==> src/rtl/uart_cmd_ctrl.sv <==
// UART command controller: parses A5/ADDR/DATA/CSUM frames from the RX byte stream and drives the LEDs.
// Optional LED blinking (blink_div register at ADDR 0x01) is built only when UART_CMD_BLINK_EN is defined.
module uart_cmd_ctrl #(
  parameter int unsigned      LED_W         = 8,
  parameter logic [LED_W-1:0] LED_RST       = '0,
  parameter int unsigned      TIMEOUT_BAUDS = 16,
  parameter int unsigned      BLINK_SCALE   = 1024
) (
  input  logic             clk,
  input  logic             rst_n,
  input  logic [7:0]       byte_in,
  input  logic             byte_valid,
  input  logic             baud_pulse,
  output logic [LED_W-1:0] led,
  output logic             busy,
  output logic             cmd_ok,
  output logic             cmd_err,
  output logic [1:0]       err_code
);

  localparam int unsigned TO_W = $clog2(TIMEOUT_BAUDS + 1);
  localparam logic [7:0]  HDR  = 8'hA5;

  localparam logic [1:0] ERR_CSUM    = 2'b01;
  localparam logic [1:0] ERR_TIMEOUT = 2'b10;
  localparam logic [1:0] ERR_ADDR    = 2'b11;

  localparam logic [7:0] ADDR_LED   = 8'h00;
  localparam logic [7:0] ADDR_BLINK = 8'h01;

  typedef enum logic [1:0] {S_IDLE, S_ADDR, S_DATA, S_CSUM} state_t;

  state_t           state;
  logic [7:0]       addr_q;
  logic [7:0]       data_q;
  logic [LED_W-1:0] led_q;
  logic [TO_W-1:0]  to_cnt;
  logic [7:0]       csum;
  logic             timeout_hit;

  assign csum = addr_q + data_q;
  assign busy = (state != S_IDLE);

  // A byte arriving on the same cycle as the final tick keeps the frame alive.
  assign timeout_hit = (state != S_IDLE) && baud_pulse && !byte_valid &&
                       (to_cnt == TO_W'(TIMEOUT_BAUDS - 1));

  // NOTE: every register uses non-blocking assignment so all state updates see pre-edge values.
  always_ff @(posedge clk or negedge rst_n) begin
    if (!rst_n) begin
      state    <= S_IDLE;
      addr_q   <= '0;
      data_q   <= '0;
      led_q    <= LED_RST;
      to_cnt   <= '0;
      cmd_ok   <= 1'b0;
      cmd_err  <= 1'b0;
      err_code <= '0;
    end else begin
      cmd_ok  <= 1'b0;
      cmd_err <= 1'b0;

      if (byte_valid || state == S_IDLE) begin
        to_cnt <= '0;
      end else if (baud_pulse) begin
        to_cnt <= to_cnt + TO_W'(1);
      end

      if (timeout_hit) begin
        state    <= S_IDLE;
        cmd_err  <= 1'b1;
        err_code <= ERR_TIMEOUT;
      end else if (byte_valid) begin
        unique case (state)
          S_IDLE: if (byte_in == HDR) state <= S_ADDR;
          S_ADDR: begin
            addr_q <= byte_in;
            state  <= S_DATA;
          end
          S_DATA: begin
            data_q <= byte_in;
            state  <= S_CSUM;
          end
          S_CSUM: begin
            state <= S_IDLE;
            if (byte_in != csum) begin
              cmd_err  <= 1'b1;
              err_code <= ERR_CSUM;
            end else if (addr_q == ADDR_LED) begin
              led_q  <= data_q[LED_W-1:0];
              cmd_ok <= 1'b1;
            end else if (addr_q == ADDR_BLINK) begin
              cmd_ok <= 1'b1;
            end else begin
              cmd_err  <= 1'b1;
              err_code <= ERR_ADDR;
            end
          end
          default: state <= S_IDLE;
        endcase
      end
    end
  end

`ifdef UART_CMD_BLINK_EN
  localparam int unsigned PS_W = 8 + $clog2(BLINK_SCALE) + 1;

  logic [7:0]      blink_div;
  logic [PS_W-1:0] prescale;
  logic [PS_W-1:0] blink_limit;
  logic            phase;
  logic            blink_wr;

  assign blink_limit = PS_W'(blink_div) * PS_W'(BLINK_SCALE);
  assign blink_wr    = byte_valid && !timeout_hit && (state == S_CSUM) &&
                       (byte_in == csum) && (addr_q == ADDR_BLINK);

  always_ff @(posedge clk or negedge rst_n) begin
    if (!rst_n) begin
      blink_div <= '0;
      prescale  <= '0;
      phase     <= 1'b0;
    end else if (blink_wr) begin
      blink_div <= data_q;
      prescale  <= '0;
      phase     <= 1'b0;
    end else if (blink_div == '0) begin
      prescale <= '0;
      phase    <= 1'b0;
    end else if (baud_pulse) begin
      if (prescale == blink_limit - PS_W'(1)) begin
        prescale <= '0;
        phase    <= ~phase;
      end else begin
        prescale <= prescale + PS_W'(1);
      end
    end
  end

  assign led = phase ? '0 : led_q;
`else
  assign led = led_q;
`endif

endmodule
==> config.mk <==
export PLATFORM = asap7
export DESIGN_NAME = uart_cmd_ctrl
export DESIGN_NICKNAME = d
export VERILOG_FILES = /design/src/rtl/uart_cmd_ctrl.sv
export SDC_FILE = /design/constraint.sdc
export NUM_CORES = 1
export LEC_CHECK = 0
export ABC_AREA = 1
export BUFFER_PORTS_ARGS = -buffer_cell BUFx4_ASAP7_75t_R
export CAP_MARGIN = 15
export CORE_MARGIN = 2.5
export CORE_UTILIZATION = 50
export CORNER = TC
export CTS_BUF_LIST = BUFx8_ASAP7_75t_R
export DETAILED_ROUTE_END_ITERATION = 6
export GPL_TIMING_DRIVEN = 0
export PLACE_DENSITY = 0.73
export SYNTH_ARGS = -nofsm -noshare
export SYNTH_HDL_FRONTEND = slang
export SYNTH_SLANG_ARGS = --single-unit
==> constraint.sdc <==
# times in ps, capacitances in fF
create_clock -name clk -period 435 [get_ports clk]
set_input_delay 87 -clock clk [delete_from_list [all_inputs] [get_ports clk]]
set_output_delay 87 -clock clk [all_outputs]
set_load 2 [all_outputs]
==> Flow_metrics.wiki, run 1 <==
{| class="wikitable"
! Metric !! Value
|-
| Post-CTS clock slew at the launch and capture registers of the worst setup and hold paths || 16 ps
|-
| Vertical die dimension || 13.30 µm
|-
| Total routing resource utilization after global routing || 4.262%
|-
| Max_slew headroom || 69.97%
|-
| Number of clock buffers inserted by TritonCTS || 5
|-
| Area grow syn2layout || 19.70%
|-
| Total length of routed wires || 600 µm
|-
| Power per unit of standard cell area || 15210 nW/µm²
|-
| Drt pass-1 iters || 2
|-
| Final setup margin || 34.38 ps
|-
| Top achievable clock speed || 2496 MHz
|-
| Clock sink count || 35
|-
| Maximum number of pins on one net before global-route repair || 36
|-
| CP Launch Type || flop
|-
| Area fraction in and, or, nand and nor cells after synthesis || 23.21%
|-
| Crit-path slowest cell || FAx1
|-
| Placer Congestion || 0.5382
|-
| Library cell used as clock root buffer || BUFx8
|-
| Total DRC errors in the routed layout || 0
|-
| Maximum clock path buffer count || 2
|-
| Antenna cell count || 0
|-
| First element of the critical path || data_q[1]
|-
| Fraction of the mapped netlist area in adder cells || 0.5920%
|-
| Count of placed standard cells including taps || 374
|-
| Kind of critical path || flop to flop
|-
| Required time of the critical path || 463 ps
|-
| Average footprint of a synthesized cell || 0.1347 µm²
|-
| Post-CTS setup-driven buffer insertion count || 0
|-
| Area occupied by multi-input gates || 18.02 µm²
|-
| Post-Route Skew || 3.309 ps
|-
| Critical Path Max Stage Delay || 87 ps
|-
| Setup TNS || 0 ps
|-
| Largest family of logic cells by synthesized area || simple AND/OR/NAND/NOR gates
|-
| Fraction of final layout cells sized beyond drive strength 1 || 24.84%
|-
| Cells along the critical path || INVx1, FAx1, XOR2x2, OAI21x1, AOI21x1, NAND2x2, NOR3x2, NAND2x2, NOR2x2, NAND2x2, OAI21x1
|-
| Remaining number of nets flagged by the antenna check after routing || 0
|-
| Die span in x || 13.30 µm
|-
| Via count of the first global-routing pass || 2101
|-
| Nature of the critical path endpoint || flop
|-
| Seq/Total Area, Yosys || 38.48%
|-
| Worst IR drop on VDD || 3832 µV
|-
| Unrepaired setup endpoints after global routing || no
|-
| Via-per-instance ratio || 5.806
|-
| Async SR Flop Fraction || 100.0%
|-
| Initial DRC Count || 59
|-
| Starting utilization of the core area || 51.53%
|-
| Hold violation total from the final report || 0
|-
| Time the worst path needs with I/O delays and setup || 400.6 ps
|-
| Row count || 30
|-
| Overall overflow remaining after global route || 0
|-
| Total of buffers placed on input and output ports || 24
|-
| Commonest non-fill, non-tap cells in the layout || INVx1, DFFASRHQNx1, TIEHIx1, NOR2x1, OAI21x1
|-
| CP max FO || 7
|-
| Overall power consumption || 0.0006278 W
|-
| Placed wire-length estimate after detailed placement || 489.9 µm
|-
| Die area || 177.0 µm²
|-
| Post-Place Worst Slack || 30.26 ps
|-
| Number of fill cells in the layout || 402
|-
| Xor/xnor share of the synthesized area || 7.992%
|-
| Status || finished, final reports clean
|-
| Number of distinct library cells after synthesis || 30
|-
| Clock tree from TritonCTS || done
|-
| Utilization of the core after routing || 61.68%
|-
| Syn Inst Count || 256
|-
| Final setup violation count || 0
|-
| Netlist area before placement || 34.48 µm²
|-
| Worst r2r src || data_q[1]
|-
| Count of pins over their slew limit || 0
|-
| Latest clock arrival within the worst-skew pair || 49 ps
|-
| Post-cts resize count || 0
|-
| Leakage power figure || 28.69 nW
|-
| CTS HTree Levels || 2
|-
| Compound-gate portion of the synthesized area || 20.47%
|-
| Fin nets || 334
|-
| Count of yosys warnings during synthesis || 1
|-
| FF/Latch Area || 13.27 µm²
|-
| Average wire per cell in the routed design || 1.571 µm
|-
| Number of buffers inserted for hold repair after clock tree synthesis || 0
|-
| Class of the tightest hold or removal check || input port to async pin
|-
| Worst-margin pin slew || 96.10 ps
|-
| Routed vias || 2218
|-
| Most frequent CP cell || NAND2x2
|-
| Leading register cell type out of synthesis || DFFASRHQNx1
|-
| Max-cap violations || 0
|-
| Fin cells || 382
|-
| Register bit total from synthesis || 35
|-
| Data arrival, critical path || 428 ps
|-
| Part of the cycle the worst path needs || 92.10%
|-
| First-pass GRT wire length || 1004 µm
|-
| Most common library cell in the layout ignoring fill and taps || INVx1
|-
| Core Area || 66.92 µm²
|-
| Number of placed I/O pins || 25
|}
==> synth_stat cells, drive strengths merged, types with 2 or more instances <==
cell        n  area (µm²)
OR4         2      0.2041
AND3        7      0.6124
DFFASRHQN  35       13.27
OAI21      25       2.916
NAND3       2      0.4520
XOR2       13       2.114
AO21       22       1.925
OA21        2      0.2041
OA211       2      0.2333
NAND2      22       2.100
INV        46       2.012
NOR3        2      0.4520
XNOR2       4      0.6415
OR3         2      0.1750
BUF        11       1.137
AOI21      11       1.283
AND2        9      0.7873
AOI211      2      0.3499
NOR2       33       3.120
==> power breakdown <==
| part | internal (W) | leakage (nW) | switching [W] |
|---|---|---|---|
| logic | 0.000178 | 21.6 | 0.000220 |
| registers | 0.000118 | 5.62 | 0.0000331 |
| clock network | 0.0000421 | 1.45 | 0.0000366 |
| total | 0.000338 | 28.7 | 0.000289 |
==> cells by family after synthesis <==
family | Yosys count
AND/OR/NAND/NOR | 80
AO/OA/AOI/OAI | 65
buffers and inverters | 57
flip-flops | 35
XOR/XNOR | 17
adder cells (fa/ha/maj) | 1
other | 1
==> area by class of cell <==
class | instances | area share [%]
Multi-Input combinational cell | 163 | 43.66
Sequential cell | 35 | 32.14
Timing Repair Buffer | 24 | 5.934
Inverter | 46 | 4.875
Tap cell | 60 | 4.239
Tie cell | 35 | 3.709
Buffer | 11 | 2.755
Clock buffer | 5 | 2.119
Clock inverter | 3 | 0.5652
==> state kept, by name, indices dropped and copies added, names as in the netlist <==
name / flops
data_q: 8
to_cnt: 5
cmd_ok: 1
led: 8
state: 2
addr_q: 8
cmd_err: 1
err_code: 2
==> worst max-delay path: cells and delay by family (launching register included) <==
family          cells  cell delay (ps)
simple gates        5               92
buf+inv             1               26
fa+ha+maj           1               87
xor+xnor            1               42
compound gates      3               47
flops               1               83
==> path summary, 6_finish.rpt <==
path	end	slack, ps	cells after the start
min reg2reg	err_code[0]	58	1
min	to_cnt[0]	50	1
max	led[1]	34	11
min in group clk	err_code[0]	58	1
max in group asynchronous	data_q[5]	356	1
max reg2reg	led[1]	34	11
==> layer usage <==
layer	global-route usage [%]	vias up	wire length [µm]
M7	0	-	0
M6	0	0	0
M5	1.402	0	28
M4	1.221	21	44
M3	8.401	89	295
M2	9.664	1221	232
M1	-	887	-
==> stage by stage <==
stage	hold WS (ps)	area (µm²)
CTS	53.25	41.28
detailed placement	58.77	40.17
global route	51.14	41.28
floorplan	55.99	35.97
finish	49.68	41.28
global placement	58.05	40.17
Power figures use the tool's default switching activity.
==> run 2: changes to the inputs <==
PLACE_DENSITY = 0.75   (was 0.73)
clock period = 330 ps   (was 435 ps; I/O delays follow)
==> Flow_metrics.wiki, run 2 (synthesized netlist as in run 1, its figures left out) <==
{| class="wikitable"
! Metric !! Value
|-
| Status || finished with violations
|-
| Failing checks || negative setup slack
|-
| Cells along the critical path || BUFx6f, NOR2x2, FAx1, XOR2x2, OAI21x1, AOI21x1, NAND2x2, NOR3x2, NAND2x2, NOR2x2, NAND2x2, OAI21x1
|-
| Clock sink count || 35 (unchanged)
|-
| Count of placed standard cells including taps || 374 (unchanged)
|-
| Time the worst path needs with I/O delays and setup || 367.9 ps (-32.67 ps)
|-
| Final setup margin || -37.94 ps (-72.33 ps)
|-
| Routed length on M3 || 295 µm (unchanged)
|-
| Fraction of final layout cells sized beyond drive strength 1 || 26.67% (+1.8 points)
|-
| Maximum clock path buffer count || 2 (unchanged)
|-
| Number of placed I/O pins || 25 (unchanged)
|-
| CP max FO || 7 (unchanged)
|-
| Routed vias || 2222 (+0.18%)
|-
| Placer Congestion || 0.5430 (+0.89%)
|-
| Vertical die dimension || 13.30 µm (unchanged)
|-
| Class of the tightest hold or removal check || input port to async pin
|-
| Unrepaired setup endpoints after global routing || yes
|-
| Die area || 177.0 µm² (unchanged)
|-
| Final design area excluding fillers || 42.03 µm² (+1.8%)
|-
| Total of buffers placed on input and output ports || 24 (unchanged)
|-
| Antenna cell count || 0 (unchanged)
|-
| Via count of the first global-routing pass || 2133 (+1.5%)
|-
| Critical Path Max Stage Delay || 80 ps (-7 ps)
|-
| Crit-path slowest cell || FAx1
|-
| Most frequent CP cell || NAND2x2
|-
| Leakage power figure || 29.85 nW (+4.1%)
|-
| Post-cts resize count || 0 (unchanged)
|-
| Top achievable clock speed || 2718 MHz (+8.9%)
|-
| Row count || 30 (unchanged)
|-
| Latest clock arrival within the worst-skew pair || 48 ps (about the same)
|-
| Final setup violation count || 12 (+12)
|-
| Worst r2r src || addr_q[0]
|-
| Area grow syn2layout || 21.90%
|-
| Average wire per cell in the routed design || 1.531 µm (-2.5%)
|-
| Post-Route Skew || 3.103 ps (-0.2051 ps)
|-
| Kind of critical path || flop to flop
|-
| First element of the critical path || addr_q[0]
|-
| Routed wire length on M4 || 54 µm (+23%)
|-
| Power per unit of standard cell area || 20230 nW/µm² (+33%)
|-
| Placed wire-length estimate after detailed placement || 482 µm (-1.6%)
|-
| Routed M2 length || 225 µm (-3.0%)
|-
| Nature of the critical path endpoint || flop
|-
| Worst IR drop on VDD || 4779 µV (+25%)
|-
| CP Launch Type || flop
|-
| Worst-margin pin slew || 93.73 ps (-2.370 ps)
|-
| Fin cells || 390 (+2.1%)
|-
| Total DRC errors in the routed layout || 0 (unchanged)
|-
| Commonest non-fill, non-tap cells in the layout || INVx1, DFFASRHQNx1, TIEHIx1, NOR2x1, OAI21x1
|-
| Maximum number of pins on one net before global-route repair || 36 (unchanged)
|-
| Die span in x || 13.30 µm (unchanged)
|-
| First-pass GRT wire length || 1023 µm (+1.9%)
|-
| Data arrival, critical path || 397 ps (-31 ps)
|-
| Total routing resource utilization after global routing || 4.321% (+0.058 points)
|-
| Number of clock buffers inserted by TritonCTS || 5 (unchanged)
|-
| Core Area || 66.92 µm² (unchanged)
|-
| Hold violation total from the final report || 0 (unchanged)
|-
| Post-CTS clock slew at the launch and capture registers of the worst setup and hold paths || 16 ps (about the same)
|-
| Overall overflow remaining after global route || 0 (unchanged)
|-
| Drt pass-1 iters || 2 (unchanged)
|-
| Fin nets || 342 (+2.4%)
|-
| Starting utilization of the core area || 51.53% (unchanged)
|-
| Max-cap violations || 0 (unchanged)
|-
| Count of pins over their slew limit || 0 (unchanged)
|-
| Most common library cell in the layout ignoring fill and taps || INVx1
|-
| CTS HTree Levels || 2 (unchanged)
|-
| Part of the cycle the worst path needs || 111.5% (+19 points)
|-
| Library cell used as clock root buffer || BUFx8
|-
| Via-per-instance ratio || 5.697 (-1.9%)
|-
| Placed Area || 40.17 µm² (unchanged)
|-
| Required time of the critical path || 359 ps (-104 ps)
|-
| Max_slew headroom || 70.71% (+0.74 points)
|-
| Initial DRC Count || 34 (-42%)
|-
| Total length of routed wires || 597 µm (-0.50%)
|-
| Clock tree from TritonCTS || done
|-
| Remaining number of nets flagged by the antenna check after routing || 0 (unchanged)
|}
## run 2: report_power, final
part / total [W] / switching, W / internal [W]
Sequential: 0.000191 / 0.0000358 / 0.000155
Clock: 0.000108 / 0.0000514 / 0.0000570
Combinational: 0.000551 / 0.000301 / 0.000250
Total: 0.000850 / 0.000388 / 0.000462
## run 2: worst paths after layout
kind	end	slack [ps]	cells past startpoint
worst min register to register	err_code[0]	57	1
worst max-delay path	led[6]	-38	12
min in group clk	addr_q[7]	47	2
max in group asynchronous	led[5]	274	1
worst max register to register	led[6]	-38	12
worst min-delay path	to_cnt[0]	30	1
## run 2: repair_timing
| item | 4_1_cts | 5_1_grt |
|---|---|---|
| pin swaps | 8 | 7 |
| setup buffers | 6 | 2 |
| setup endpoints to repair | 12 | 12 |
| hold buffers | 0 | 0 |
## run 2: worst max-delay path: cells and delay by family, from the launching register on
family / cells / cell delay [ps]
xor+xnor: 1 / 40
buf+inv: 1 / 21
simple gates: 6 / 98
compound gates: 3 / 48
flops: 1 / 59
fa+ha+maj: 1 / 80
## run 2: layout make-up
| cell class | instances | area [µm²] |
|---|---|---|
| Buffer | 11 | 1.137 |
| Clock inverter | 3 | 0.2916 |
| Tap cell | 60 | 1.750 |
| Inverter | 46 | 2.012 |
| Clock buffer | 5 | 0.8748 |
| Sequential cell | 35 | 13.27 |
| Tie cell | 35 | 1.531 |
| Fill cell | 382 | 24.89 |
| Timing Repair Buffer | 32 | 3.149 |
| Multi-Input combinational cell | 163 | 18.02 |
## run 2: per-stage QoR
step	TNS (ps)	utilization [%]	hold WS, ps	total power [W]	setup slack, ps
2_1_floorplan	-440.1	-	44.84	0.0006710	-47.29
3_3_place_gp	-724.2	60.02	57.36	0.0007204	-70.92
3_5_place_dp	-772.8	60.02	57.97	0.0007275	-74.20
4_1_cts	-473.1	62.55	31.95	0.0008496	-47.14
5_1_grt	-588.3	62.81	29.73	0.0008875	-53.49
6_report	-401.0	62.81	30.33	0.0008505	-37.94
## run 2: per-layer routing
layer	vias to the layer above	part of all wire [%]	track usage, %
M7	-	0	0
M6	0	0	0
M5	0	3.7	1.199
M4	19	9.0	1.354
M3	114	49	8.805
M2	1188	38	9.554
M1	901	-	-
==> run 3: changes to the inputs <==
--- a/config.mk
+++ b/config.mk
@@ -9,5 +9,5 @@
 export BUFFER_PORTS_ARGS = -buffer_cell BUFx4_ASAP7_75t_R
 export CAP_MARGIN = 15
-export CORE_MARGIN = 2.5
+export CORE_MARGIN = 0.5
 export CORE_UTILIZATION = 50
 export CORNER = TC
==> constraint.sdc (replaced) <==
# times in ps, capacitances in fF
create_clock -name clk -period 330 [get_ports clk]
set_input_delay 66 -clock clk [delete_from_list [all_inputs] [get_ports clk]]
set_output_delay 66 -clock clk [all_outputs]
set_load 10 [all_outputs]
==> Flow_metrics.wiki, run 3 (synthesized netlist as in run 1, its figures left out) <==
{| class="wikitable"
! Metric !! Value
|-
| Status || finished with violations
|-
| Failing checks || negative setup slack
|-
| Vertical die dimension || 9.304 µm (-30%)
|-
| Count of pins over their slew limit || 0 (unchanged)
|-
| Combinational share of power || 66.1% (+1.3 points)
|-
| Fin nets || 343 (+0.29%)
|-
| Clock Power Share || 11.7% (-1.0 points)
|-
| Drt pass-1 iters || 2 (unchanged)
|-
| Die span in x || 9.304 µm (-30%)
|-
| Total of buffers placed on input and output ports || 24 (unchanged)
|-
| Post-Place Worst Slack || -76.15 ps (-1.957 ps)
|-
| Total routing resource utilization after global routing || 8.367% (+4.0 points)
|-
| Kind of critical path || flop to flop
|-
| Required time of the critical path || 359 ps (about the same)
|-
| Overall overflow remaining after global route || 0 (unchanged)
|-
| Critical path buffer and inverter count || 1 (unchanged)
|-
| Crit-path slowest cell || FAx1
|-
| Capture point of the worst reg-to-reg path || led[6]
|-
| Worst IR drop on VDD || 4853 µV (+1.5%)
|-
| Area grow syn2layout || 22.03%
|-
| Nature of the critical path endpoint || flop
|-
| Die area || 86.56 µm² (-51%)
|-
| Average wire per cell in the routed design || 1.363 µm (-11%)
|-
| CTS HTree Levels || 2 (unchanged)
|-
| Remaining number of nets flagged by the antenna check after routing || 0 (unchanged)
|-
| CP Launch Type || flop
|-
| Post-Route Skew || 1.915 ps (-1.189 ps)
|-
| Core Area || 66.92 µm² (unchanged)
|-
| Part of the cycle the worst path needs || 112.0% (+0.52 points)
|-
| Routed vias || 2273 (+2.3%)
|-
| Number of fill cells in the layout || 363 (-5.0%)
|-
| Via count of the first global-routing pass || 2124 (-0.42%)
|-
| Via-per-instance ratio || 5.813 (+2.0%)
|-
| Clock sink count || 35 (unchanged)
|-
| Clock tree from TritonCTS || done
|-
| Hold violation total from the final report || 0 (unchanged)
|-
| Internal cell power || 0.0004603 W (-0.41%)
|-
| Cells along the critical path || BUFx6f, NOR2x2, FAx1, XOR2x2, OAI21x1, AOI21x1, NAND2x2, NOR3x2, NAND2x2, NOR2x2, NAND2x2, OAI21x1
|-
| Latest clock arrival within the worst-skew pair || 47 ps (about the same)
|-
| Row count || 30 (unchanged)
|-
| Max_slew headroom || 69.76% (-0.95 points)
|-
| Critical Path Max Stage Delay || 81 ps (about the same)
|-
| Starting utilization of the core area || 51.53% (unchanged)
|-
| Power per unit of standard cell area || 20390 nW/µm² (+0.80%)
|-
| Most common library cell in the layout ignoring fill and taps || INVx1
|-
| Time the worst path needs with I/O delays and setup || 369.7 ps (+1.719 ps)
|-
| Final setup margin || -39.66 ps (-1.719 ps)
|-
| Placer Congestion || 0.5488 (+1.1%)
|-
| Initial DRC Count || 29 (-15%)
|-
| Total length of routed wires || 533 µm (-11%)
|-
| Antenna cell count || 0 (unchanged)
|-
| Unrepaired setup endpoints after global routing || yes
|-
| Placed wire-length estimate after detailed placement || 427 µm (-11%)
|-
| Max-cap violations || 0 (unchanged)
|-
| Number of placed I/O pins || 25 (unchanged)
|-
| Leakage power figure || 30.09 nW (+0.80%)
|-
| Top delay family on crit path || simple AND/OR/NAND/NOR gates
|-
| Fraction of final layout cells sized beyond drive strength 1 || 26.59% (-0.081 points)
|-
| Fin cells || 391 (+0.26%)
|-
| Sequential cell fraction of total power || 22.3% (-0.2 points)
|-
| Worst r2r src || addr_q[0]
|-
| Class of the tightest hold or removal check || input port to async pin
|-
| Post-cts resize count || 0 (unchanged)
|-
| Commonest non-fill, non-tap cells in the layout || INVx1, DFFASRHQNx1, TIEHIx1, NOR2x1, OAI21x1
|-
| Number of buffers inserted for hold repair after clock tree synthesis || 0 (unchanged)
|-
| Count of placed standard cells including taps || 374 (unchanged)
|-
| Maximum clock path buffer count || 2 (unchanged)
|-
| Switch share || 46.35% (+0.71 points)
|-
| Worst-margin pin slew || 96.76 ps (+3.030 ps)
|-
| Final setup violation count || 12 (unchanged)
|-
| First-pass GRT wire length || 931 µm (-9.0%)
|-
| CP max FO || 7 (unchanged)
|-
| Utilization of the core after routing || 62.88% (+0.065 points)
|-
| FF-to-FF path depth || 12 (unchanged)
|-
| Overall power consumption || 0.0008581 W (+0.90%)
|-
| Library cell used as clock root buffer || BUFx8
|-
| Number of clock buffers inserted by TritonCTS || 5 (unchanged)
|-
| Most frequent CP cell || NAND2x2
|-
| Flop-to-flop setup slack || -40 ps (-2 ps)
|-
| Worst slack on hold paths || 26.97 ps (-3.360 ps)
|-
| Post-CTS clock slew at the launch and capture registers of the worst setup and hold paths || 15 ps (about the same)
|-
| Data arrival, critical path || 398 ps (+2 ps)
|-
| Maximum number of pins on one net before global-route repair || 36 (unchanged)
|-
| Total DRC errors in the routed layout || 0 (unchanged)
|-
| Top achievable clock speed || 2705 MHz (-0.47%)
|-
| Switching power || 0.0003978 W (+2.5%)
|}
==> run 3: changes by cell type in the layout (fill, tap and decap cells not counted), sizes merged <==
cell / change
BUF: +1
==> run 3: final cells by class <==
cell class | count | area (µm²) | area share, %
plain buffers | 11 | 1.137 | 2.703
clock buffers | 5 | 0.8748 | 2.079
flip-flops and latches | 35 | 13.27 | 31.53
repair buffers | 33 | 3.295 | 7.831
inverters | 46 | 2.012 | 4.782
multi-input cells | 163 | 18.02 | 42.83
clock inverters | 3 | 0.1895 | 0.4505
tie cells | 35 | 1.531 | 3.638
well taps | 60 | 1.750 | 4.158
==> run 3: stage by stage <==
stage                     TNS [ps]  instance area (µm²)
final                       -410.2                42.08
after global placement      -748.4                40.17
after detailed placement    -794.3                40.17
after CTS                   -418.2                41.99
after global routing        -571.7                42.08
after floorplan             -440.4                35.97
==> run 3: worst max path at each step <==
stage	startpoint	endpoint	slack [ps]	cells past startpoint
after floorplan	data_q[0]	led[7]	-47	11
after global placement	data_q[0]	led[7]	-73	11
after detailed placement	data_q[0]	led[7]	-76	11
after CTS	addr_q[0]	led[7]	-42	12
after global routing	addr_q[0]	led[7]	-53	12
final	addr_q[0]	led[6]	-40	12
==> run 3: power groups by stage <==
stage	Combinational, W	Clock [W]	Sequential (W)
3_5_place_dp	0.000541	0	0.000201
2_1_floorplan	0.000490	0	0.000196
5_1_grt	0.000594	0.000106	0.000193
6_report	0.000567	0.000100	0.000191
4_1_cts	0.000566	0.000101	0.000191
3_3_place_gp	0.000536	0	0.000200
==> run 3: timing repair <==
| item | in CTS | in global routing |
|---|---|---|
| setup buffers | 8 | 1 |
| pin swaps | 8 | 8 |
| hold endpoints to repair | 0 | 0 |
| endpoints found under the setup margin | 12 | 12 |
==> run 3: worst register-to-register path: cells and delay by family (launching register included) <==
kind	cells	stage delay, ps
compound gates	3	50
xor+xnor	1	41
fa+ha+maj	1	81
buf+inv	1	21
flops	1	58
simple gates	6	101
==> run 3: per-layer routing <==
metal	up-vias	wire length, µm	GRT usage [%]
M6	0	0	0
M1	904	-	-
M4	18	43	2.304
M7	-	0	0
M5	0	8	1.811
M2	1240	203	18.79
M3	111	277	17.70
